$ cat config.mk
export PLATFORM = asap7
export DESIGN_NAME = alu_to_reg_writeback
export DESIGN_NICKNAME = d
export VERILOG_FILES = /design/src/rtl/alu_to_reg_writeback.sv
export SDC_FILE = /design/constraint.sdc
export NUM_CORES = 1
export LEC_CHECK = 0
export BUFFER_PORTS_ARGS = -buffer_cell BUFx2_ASAP7_75t_R
export CORE_AREA = 2 2 12.6 12.8
export CORNER = TC
export CTS_BUF_LIST = BUFx16f_ASAP7_75t_R
export DETAILED_ROUTE_END_ITERATION = 12
export DIE_AREA = 0 0 14.6 14.8
export PLACE_DENSITY = 0.95
export SKIP_LAST_GASP = 1
export SYNTH_ARGS = -nofsm -noshare
export SYNTH_HDL_FRONTEND = slang
export SYNTH_SLANG_ARGS = --single-unit
export TNS_END_PERCENT = 5
$ cat constraint.sdc
# times in ps, capacitances in fF
create_clock -name clock -period 426 [get_ports clock]
set_clock_uncertainty 5 [all_clocks]
set_input_delay 127.8 -clock clock [delete_from_list [all_inputs] [get_ports clock]]
set_output_delay 127.8 -clock clock [all_outputs]
set_load 0.5 [all_outputs]
$ cat src/rtl/alu_to_reg_writeback.sv
// Two-entry in-order write-back buffer between the ALU/memory stage and the register file.
// Optional operand forwarding lookup is compiled in when WB_FORWARD_EN is defined.
module alu_to_reg_writeback #(
  parameter int DATA_W = 32,
  parameter int ADDR_W = 5
) (
  input  logic              clock,
  input  logic              reset,
  input  logic              in_valid,
  output logic              in_ready,
  input  logic [DATA_W-1:0] alu_result,
  input  logic [DATA_W-1:0] mem_data,
  input  logic              mem_to_reg,
  input  logic              reg_write,
  input  logic [ADDR_W-1:0] dest_addr,
  input  logic              rf_ready,
  output logic              rf_we,
  output logic [ADDR_W-1:0] rf_addr,
  output logic [DATA_W-1:0] rf_data,
`ifdef WB_FORWARD_EN
  input  logic [ADDR_W-1:0] fwd_addr,
  output logic              fwd_hit,
  output logic [DATA_W-1:0] fwd_data,
`endif
  output logic [1:0]        occupancy
);

  typedef enum logic [1:0] {
    EMPTY = 2'd0,
    ONE   = 2'd1,
    FULL  = 2'd2
  } state_t;

  state_t            r_state;
  logic [ADDR_W-1:0] r_addr0;
  logic [DATA_W-1:0] r_data0;
  logic [ADDR_W-1:0] r_addr1;
  logic [DATA_W-1:0] r_data1;

  logic              w_accept;
  logic              w_store;
  logic              w_pop;
  logic [DATA_W-1:0] w_newData;

  assign in_ready  = (r_state != FULL);
  assign rf_we     = (r_state != EMPTY);
  assign rf_addr   = r_addr0;
  assign rf_data   = r_data0;
  assign occupancy = r_state;

  assign w_accept  = in_valid & in_ready;
  // Beats without a real destination are consumed but never stored.
  assign w_store   = w_accept & reg_write & (dest_addr != '0);
  assign w_pop     = rf_we & rf_ready;
  assign w_newData = mem_to_reg ? mem_data : alu_result;

  // Slot 0 is always the head, so it directly drives the register-file port.
  always_ff @(posedge clock or posedge reset) begin
    if (reset) begin
      r_state <= EMPTY;
      r_addr0 <= '0;
      r_data0 <= '0;
      r_addr1 <= '0;
      r_data1 <= '0;
    end else begin
      case (r_state)
        EMPTY: begin
          if (w_store) begin
            r_addr0 <= dest_addr;
            r_data0 <= w_newData;
            r_state <= ONE;
          end
        end
        ONE: begin
          if (w_store && w_pop) begin
            r_addr0 <= dest_addr;
            r_data0 <= w_newData;
          end else if (w_store) begin
            r_addr1 <= dest_addr;
            r_data1 <= w_newData;
            r_state <= FULL;
          end else if (w_pop) begin
            r_state <= EMPTY;
          end
        end
        FULL: begin
          if (w_pop) begin
            r_addr0 <= r_addr1;
            r_data0 <= r_data1;
            r_state <= ONE;
          end
        end
        default: r_state <= EMPTY;
      endcase
    end
  end

`ifdef WB_FORWARD_EN
  logic w_hit0;
  logic w_hit1;

  // Slot 1 is younger than slot 0, so it wins when both match.
  assign w_hit0   = (r_state != EMPTY) && (r_addr0 == fwd_addr) && (fwd_addr != '0);
  assign w_hit1   = (r_state == FULL) && (r_addr1 == fwd_addr) && (fwd_addr != '0);
  assign fwd_hit  = w_hit0 | w_hit1;
  assign fwd_data = w_hit1 ? r_data1 : (w_hit0 ? r_data0 : '0);
`endif

endmodule

==> results of run 1 <==
==> placed cells by master, fill, tap and decap left out, types with 5 or more instances in the layout <==
cell type	instances
AO21x1	43
OAI21x1	33
AND3x1	35
BUFx16f	9
TIEHIx1	76
BUFx2	115
BUFx3	12
NAND2x1	34
OA21x2	37
DFFASRHQNx1	76
OR2x2	5
AND2x2	32
OA211x2	6
AOI21x1	32
OR3x1	38
INVx1	77
==> Yosys cell counts, types with 6 or more instances <==
library cell	number	area share
OR3x1	38	0.051
DFFASRHQNx1	76	0.44
OAI21x1	33	0.059
OA211x2	6	0.011
AND3x1	35	0.047
OA21x2	37	0.058
BUFx2	23	0.026
BUFx6f	8	0.018
AO21x1	43	0.057
AOI21x1	32	0.057
INVx1	78	0.052
NAND2x1	34	0.045
AND2x2	32	0.043
==> final timing paths <==
check	endpoint	cells past startpoint
min in group asynchronous	rf_data[7]	3
max in group asynchronous	rf_data[19]	3
max reg2reg	r_addr1[0]	5
max	in_ready	5
min reg2reg	r_data1[24]	1
min	r_data1[24]	1
==> per-stage QoR <==
step	setup WS, ps	std cells	instance area [sq um]	util
floorplan	95.7	570	68.8	-
global placement	57.6	739	77.0	0.694
detailed placement	54.6	739	77.0	0.694
CTS	47.9	754	80.4	0.725
global route	35.0	754	80.4	0.725
finish	47.7	754	80.4	0.725
==> kinds of logic after synthesis <==
kind of cell,Yosys count
buffers and inverters,116
other,1
flip-flops,76
AO/OA/AOI/OAI,151
AND/OR/NAND/NOR,151
==> power breakdown <==
group          leakage, nW  internal [mW]  switching, mW  total [mW]
logic                 38.9          0.113          0.108       0.222
registers             13.6          0.291         0.0451       0.336
clock network         5.19          0.151         0.0951       0.246
==> layer usage <==
| metal | GRT usage | part of all wire | wire [um] | vias up |
|---|---|---|---|---|
| M5 | 0.0288 | 0.051 | 76 | 0 |
| M4 | 0.0356 | 0.14 | 211 | 69 |
| M6 | 0 | 0 | 0 | 0 |
| M3 | 0.167 | 0.48 | 707 | 410 |
| M7 | 0 | 0 | 0 | - |
| M1 | - | - | - | 1888 |
| M2 | 0.178 | 0.33 | 482 | 2608 |
==> state kept, by name, summed over array words and instances, names as in the netlist <==
register,cells
r_data1,32
occupancy,2
rf_addr,5
r_addr1,5
rf_data,32
==> worst reg2reg max path: stages, from the launching register on <==
cell and delay, ps:
DFFASRHQNx1 74, BUFx3 45, NOR2x1 31, AND5x2 92, OR2x2 44, OA21x2 22
==> layout make-up <==
type | instances | share of cell area
clock buffer | 9 | 0.0359
clock inverter | 6 | 0.00635
tap | 78 | 0.0283
sequential | 76 | 0.358
timing repair buffer | 129 | 0.121
inverter | 78 | 0.0426
multi-input combinational | 302 | 0.366
tie | 76 | 0.0414
==> results.sh, run 1 <==
export IMPL_synthXorXnorAreaFrac=0
export IMPL_gp_congestion=0.546
export IMPL_n_fill_cell=525
export IMPL_grt_pass1_wl_um=2390
export IMPL_wirelength_um=1480
export IMPL_postSynth_asyncResetShare=1.00
export IMPL_regArea_sq_um=28.8
export IMPL_cts_hold_repair_buffers=0
export IMPL_hpwl_um=1100
export IMPL_synth_fa_ha_area_frac=0
export IMPL_tightestPinTransition_ps=167
export IMPL_synth_comb_area_leader="compound AO/OA/AOI/OAI gates"
export IMPL_fmax_ghz=2.64
export IMPL_multi_input_area_sq_um=29.4
export IMPL_yosys_register_bits=76
export IMPL_critPathArrivalTime_ps=246
export IMPL_cts_buffers=9
export IMPL_vias=4975
export IMPL_htree_levels=3
export IMPL_die_x_um=14.6
export IMPL_postSynthAreaPerCell_sq_um=0.132
export IMPL_n_antenna_cell=0
export IMPL_first_global_vias=4818
export IMPL_cts_path_max_buffers=2
export IMPL_cpPeakStageDelay_ps=54
export IMPL_yosysSeqAreaShare=0.440
export IMPL_core_area_sq_um=111
export IMPL_crit_top_cell="BUFx3"
export IMPL_synth_simple_area_share=0.208
export IMPL_ctsResizeCount=0
export IMPL_max_cap_violations=0
export IMPL_end_kind="output port"
export IMPL_hold_start="r_data1[24]"
export IMPL_power_total_uw=805
export IMPL_viasPerCell=6.60
export IMPL_synth_cell_types=24
export IMPL_crit_path_start_kind="register"
export IMPL_power_density_nw_per_um2=10000
export IMPL_io_buffers=115
export IMPL_grt_start_max_net_pins=77
export IMPL_finalSetupViolations=0
export IMPL_netlist_area_sq_um=65.5
export IMPL_grt_overflow=0
export IMPL_fin_tns_setup_ps=0
export IMPL_ant_nets=0
export IMPL_drive_gt1_frac=0.337
export IMPL_cp_top_family="buffers and inverters"
export IMPL_track_usage=0.0835
export IMPL_slew_limit_headroom=0.478
export IMPL_clkSinkCount=76
export IMPL_crit_chain="BUFx3 > INVx1 > BUFx3 > NAND2x1 > BUFx2"
export IMPL_ys_flop_type="DFFASRHQNx1"
export IMPL_ir_drop_uv=4620
export IMPL_critical_path_peak_fanout=18
export IMPL_critPathRequiredTime_ps=293
export IMPL_start_util=0.591
export IMPL_maxSlewViolCount=0
export IMPL_critPathLaunch="occupancy[1]"
export IMPL_io_pin_count=116
export IMPL_dieArea_sq_um=216
export IMPL_drt_wirelength_per_cell_um=1.96
export IMPL_synth_compound_area_frac=0.242
export IMPL_synthCells=495
export IMPL_hold_ws_ps=52.5
export IMPL_syn2layout_area_growth_pct=22.7
export IMPL_clk_pin_slew_ps=12
export IMPL_holdCritPathClass="register to register"
export IMPL_die_h_um=14.8
export IMPL_finalCritPeriodShare=0.888
export IMPL_reg2reg_from="occupancy[0]"
export IMPL_cts_tree="done"
export IMPL_r2r_slack_ps=95
export IMPL_cp_num_buf_inv=4
export IMPL_hold_viol_final=0
export IMPL_status="finished, final reports clean"
export IMPL_cts_setup_buffers=0
export IMPL_ctsRootBufferMaster="BUFx16f"
export IMPL_drtIter0Drc=165
export IMPL_cellLeakagePower_nw=57.7
export IMPL_rsz0062_at_grt="false"
export IMPL_rows=39
export IMPL_finalNetCount=747
export IMPL_critPathSlowestCell="DFFASRHQNx1"
export IMPL_crit_type="register to output port"
export IMPL_drtPass1Iterations=4
export IMPL_insertion_delay_ps=47
export IMPL_ys_warn_count=1
export IMPL_period_needed_ps=378
export IMPL_drc=0
No activity file was read; power rests on OpenSTA's default activity.
==> inputs of run 2 (changes only) <==
Settings changed: REMOVE_ABC_BUFFERS set to 1.
==> results.sh, run 2 (synthesis gave the netlist of run 1 again) <==
export IMPL_status="finished, final reports clean"
export IMPL_cts_tree="done"
export IMPL_r2r_slack_ps=109
export IMPL_holdCritPathClass="register to register"
export IMPL_ant_nets=0
export IMPL_drive_gt1_frac=0.337
export IMPL_insertion_delay_ps=48
export IMPL_rows=39
export IMPL_cellLeakagePower_nw=58.2
export IMPL_hold_start="r_data1[10]"
export IMPL_hold_viol_final=0
export IMPL_syn2layout_area_growth_pct=23.2
export IMPL_start_util=0.591
export IMPL_drtPass1Iterations=4
export IMPL_die_x_um=14.6
export IMPL_drc=0
export IMPL_wirelength_um=1470
export IMPL_cts_setup_buffers=0
export IMPL_viasPerCell=6.59
export IMPL_ctsResizeCount=0
export IMPL_reg2reg_from="occupancy[0]"
export IMPL_die_h_um=14.8
export IMPL_p_int_uw=555
export IMPL_hpwl_um=1100
export IMPL_power_total_uw=797
export IMPL_htree_levels=3
export IMPL_dieArea_sq_um=216
export IMPL_drt_wirelength_per_cell_um=1.94
export IMPL_final_common_cell="BUFx2"
export IMPL_cts_buffers=9
export IMPL_maxSlewViolCount=0
export IMPL_power_frac_comb=0.280
export IMPL_m3_length_um=716
export IMPL_ctsRootBufferMaster="BUFx16f"
export IMPL_vias=4991
export IMPL_clk_pin_slew_ps=11
export IMPL_clock_power_share=0.299
export IMPL_wl_m4_um=179
export IMPL_top_layer="M5"
export IMPL_clkSinkCount=76
export IMPL_core_area_sq_um=111
export IMPL_min_to="r_data1[10]"
export IMPL_n_antenna_cell=0
export IMPL_first_global_vias=4729
export IMPL_power_switching_uw=242
export IMPL_rsz0062_at_grt="false"
export IMPL_gp_congestion=0.534
export IMPL_holdPathStages=1
export IMPL_ir_drop_uv=5430
export IMPL_grt_start_max_net_pins=53
export IMPL_track_usage=0.0821
export IMPL_tightestPinTransition_ps=132
export IMPL_critical_path_peak_fanout=31
export IMPL_cts_hold_repair_buffers=0
export IMPL_grt_pass1_wl_um=2320
export IMPL_io_buffers=115
export IMPL_switching_share=0.303
export IMPL_m2_length_um=467
export IMPL_finalNetCount=749
export IMPL_fmax_ghz=2.80
export IMPL_crit_type="register to output port"
export IMPL_period_needed_ps=358
export IMPL_finalCritPeriodShare=0.839
export IMPL_grt_overflow=0
export IMPL_cts_path_max_buffers=2
export IMPL_drtIter0Drc=71
export IMPL_slew_limit_headroom=0.588
export IMPL_fin_util=0.727
export IMPL_crit_path_start_kind="register"
export IMPL_max_cap_violations=0
export IMPL_io_pin_count=116
export IMPL_final_cell_mix="115 x BUFx2, 79 x INVx1, 76 x DFFASRHQNx1, 76 x TIEHIx1, 43 x AO21x1"
export IMPL_critPathArrivalTime_ps=225
export IMPL_critPathRequiredTime_ps=293
export IMPL_reg2reg_depth=5
export IMPL_power_density_nw_per_um2=9880
export IMPL_r2r_end="rf_addr[3]"
export IMPL_finalSetupViolations=0
export IMPL_seqPwrFrac=0.421
export IMPL_end_kind="output port"
-- run 2: cell count changes in the layout (fill, tap and decap cells not counted), sizes merged --
cell | previous run | this run
BUF | 138 | 140
INV | 84 | 85
-- run 2: worst max-delay path by stage --
stage / depth (start not counted) / slack [ps] / endpoint / from
after floorplan: 4 / -115 / rf_data[0] / occupancy[1]
after global placement: 5 / 58 / r_data1[1] / dest_addr[3]
after detailed placement: 5 / 53 / r_data1[27] / dest_addr[3]
after CTS: 3 / 69 / in_ready / occupancy[0]
after global routing: 3 / 62 / in_ready / occupancy[0]
final: 3 / 68 / in_ready / occupancy[0]
-- run 2: per-stage QoR --
| stage | area (sq um) | hold slack (ps) | std cells | worst slack [ps] | TNS, ps |
|---|---|---|---|---|---|
| 2_1_floorplan | 65.0 | 50.6 | 532 | -115 | -5013 |
| 3_3_place_gp | 77.3 | 51.9 | 741 | 57.9 | 0 |
| 3_5_place_dp | 77.3 | 52.5 | 741 | 52.9 | 0 |
| 4_1_cts | 80.7 | 52.3 | 757 | 68.9 | 0 |
| 5_1_grt | 80.7 | 54.2 | 757 | 61.6 | 0 |
| 6_report | 80.7 | 52.1 | 757 | 68.4 | 0 |
-- run 2: power by group through the flow --
stage	clock network, mW	logic [mW]	registers (mW)
finish	0.239	0.223	0.335
global route	0.247	0.237	0.339
CTS	0.240	0.225	0.335
detailed placement	0	0.224	0.338
global placement	0	0.219	0.336
floorplan	0	0.146	0.337
-- run 2: cell type report --
cell class	instances	area, sq um
Fill cell	551	30.2
Multi-Input combinational cell	302	29.4
Sequential cell	76	28.8
Timing Repair Buffer	131	10.1
Inverter	78	3.43
Tie cell	76	3.32
Clock buffer	9	2.89
Tap cell	78	2.27
Clock inverter	7	0.437
-- run 2: layer usage --
metal  track usage  vias to the layer above
M1               -                     1893
M2           0.171                     2632
M3           0.167                      380
M4          0.0285                       86
M5          0.0347                        0
M6               0                        0
M7               0                        -
-- run 2: worst max-delay path, cell delays in order (launching register included) --
cell	delay [ps]
DFFASRHQNx1	71
BUFx3	51
NAND2x1	27
BUFx2	25
==> inputs of run 3 (changes only) <==
Settings changed: CORE_AREA 2 2 12.6 12.8 to 2 2 13.1 13.3, DIE_AREA 0 0 14.6 14.8 to 0 0 15.1 15.3, PLACE_DENSITY 0.95 to 0.92.
Clock period 426 ps to 370 ps, I/O delays scaled along.
==> results.sh, run 3 (synthesis gave the netlist of run 1 again) <==
export IMPL_power_density_nw_per_um2=11400
export IMPL_clkSinkCount=76
export IMPL_io_buffers=115
export IMPL_tightestPinTransition_ps=191
export IMPL_endpoint="in_ready"
export IMPL_n_antenna_cell=0
export IMPL_grt_start_max_net_pins=77
export IMPL_cts_setup_buffers=0
export IMPL_die_x_um=15.1
export IMPL_track_usage=0.0800
export IMPL_dieArea_sq_um=231
export IMPL_drive_gt1_frac=0.339
export IMPL_reg2reg_from="occupancy[1]"
export IMPL_end_kind="output port"
export IMPL_final_cell_mix="115 x BUFx2, 78 x INVx1, 76 x DFFASRHQNx1, 76 x TIEHIx1, 43 x AO21x1"
export IMPL_hold_start="r_data1[16]"
export IMPL_layout_setup_ws_ps=22.1
export IMPL_drtIter0Drc=109
export IMPL_io_pin_count=116
export IMPL_pre_cts_ws_ps=32.5
export IMPL_period_needed_ps=348
export IMPL_reg2reg_depth=5
export IMPL_clk_pin_slew_ps=11
export IMPL_viasPerCell=6.65
export IMPL_ctsRootBufferMaster="BUFx16f"
export IMPL_hold_ws_ps=52.1
export IMPL_htree_levels=3
export IMPL_grt_pass1_wl_um=2420
export IMPL_design_area_sq_um=80.8
export IMPL_cts_buffers=9
export IMPL_finalNetCount=749
export IMPL_finalCritPeriodShare=0.940
export IMPL_syn2layout_area_growth_pct=23.4
export IMPL_ir_drop_uv=7520
export IMPL_slew_limit_headroom=0.403
export IMPL_drtPass1Iterations=4
export IMPL_critPathRequiredTime_ps=254
export IMPL_drt_wirelength_per_cell_um=1.99
export IMPL_fin_util=0.663
export IMPL_r2r_slack_ps=65
export IMPL_fin_tns_setup_ps=0
export IMPL_core_area_sq_um=122
export IMPL_finalSetupViolations=0
export IMPL_hpwl_um=1120
export IMPL_max_cap_violations=0
export IMPL_cts_hold_repair_buffers=0
export IMPL_r2r_end="rf_addr[1]"
export IMPL_critPathArrivalTime_ps=232
export IMPL_wirelength_um=1510
export IMPL_grt_overflow=0
export IMPL_dpl_cell_area_sq_um=77.5
export IMPL_fmax_ghz=2.87
export IMPL_vias=5064
export IMPL_maxSlewViolCount=0
export IMPL_power_total_uw=919
export IMPL_crit_type="register to output port"
export IMPL_start_util=0.537
export IMPL_cts_path_max_buffers=2
export IMPL_ctsResizeCount=0
export IMPL_critPathLaunch="occupancy[0]"
export IMPL_cts_tree="done"
export IMPL_n_fill_cell=633
export IMPL_drc=0
export IMPL_first_global_vias=4917
export IMPL_insertion_delay_ps=49
export IMPL_ant_nets=0
export IMPL_crit_path_start_kind="register"
export IMPL_rsz0062_at_grt="false"
export IMPL_hold_viol_final=0
export IMPL_status="finished, final reports clean"
export IMPL_final_cells=761
export IMPL_cellLeakagePower_nw=58.4
export IMPL_gp_congestion=0.579
export IMPL_holdCritPathClass="register to register"
export IMPL_place_inst=745
export IMPL_rows=41
export IMPL_die_h_um=15.3
export IMPL_final_common_cell="BUFx2"
export IMPL_critical_path_peak_fanout=12
## run 3: changes by cell type in the layout (fill, tap and decap cells not counted)
cell	delta
INVx3	-4
INVx1	-1
INVx4	+1
BUFx6f	-1
BUFx10	+1
INVx2	+4
## run 3: layer usage
| metal | share of wire | GRT usage | routed length (um) | vias up |
|---|---|---|---|---|
| M1 | - | - | - | 1893 |
| M2 | 0.30 | 0.161 | 457 | 2639 |
| M3 | 0.49 | 0.167 | 745 | 453 |
| M4 | 0.14 | 0.0305 | 219 | 79 |
| M5 | 0.060 | 0.0325 | 91 | 0 |
| M6 | 0 | 0 | 0 | 0 |
| M7 | 0 | 0 | 0 | - |
## run 3: critical path, stage by stage, from the launching register on
cell and delay [ps]:
DFFASRHQNx1 99, BUFx3 45, NAND2x1 17, BUFx2 24
## run 3: layout make-up
| class | count | area (sq um) | share of cell area |
|---|---|---|---|
| timing repair buffer | 131 | 10.1 | 0.125 |
| tap | 82 | 2.39 | 0.0296 |
| clock buffer | 9 | 2.89 | 0.0357 |
| sequential | 76 | 28.8 | 0.356 |
| multi-input combinational | 302 | 29.4 | 0.364 |
| inverter | 78 | 3.43 | 0.0424 |
| tie | 76 | 3.32 | 0.0411 |
| clock inverter | 7 | 0.423 | 0.00523 |
## run 3: worst min path at each step
stage | slack (ps) | depth (start not counted) | endpoint
after floorplan | 51 | 1 | r_data1[0]
after global placement | 52 | 1 | r_data1[26]
after detailed placement | 53 | 1 | r_data1[17]
after CTS | 53 | 1 | r_data1[16]
after global routing | 54 | 1 | r_data1[5]
final | 52 | 1 | r_data1[16]
## run 3: report_power, final
part / switching (mW) / internal, mW / leakage (nW) / total, mW
combinational: 0.124 / 0.132 / 39.8 / 0.257
clock: 0.102 / 0.171 / 4.99 / 0.274
sequential: 0.0531 / 0.336 / 13.6 / 0.389
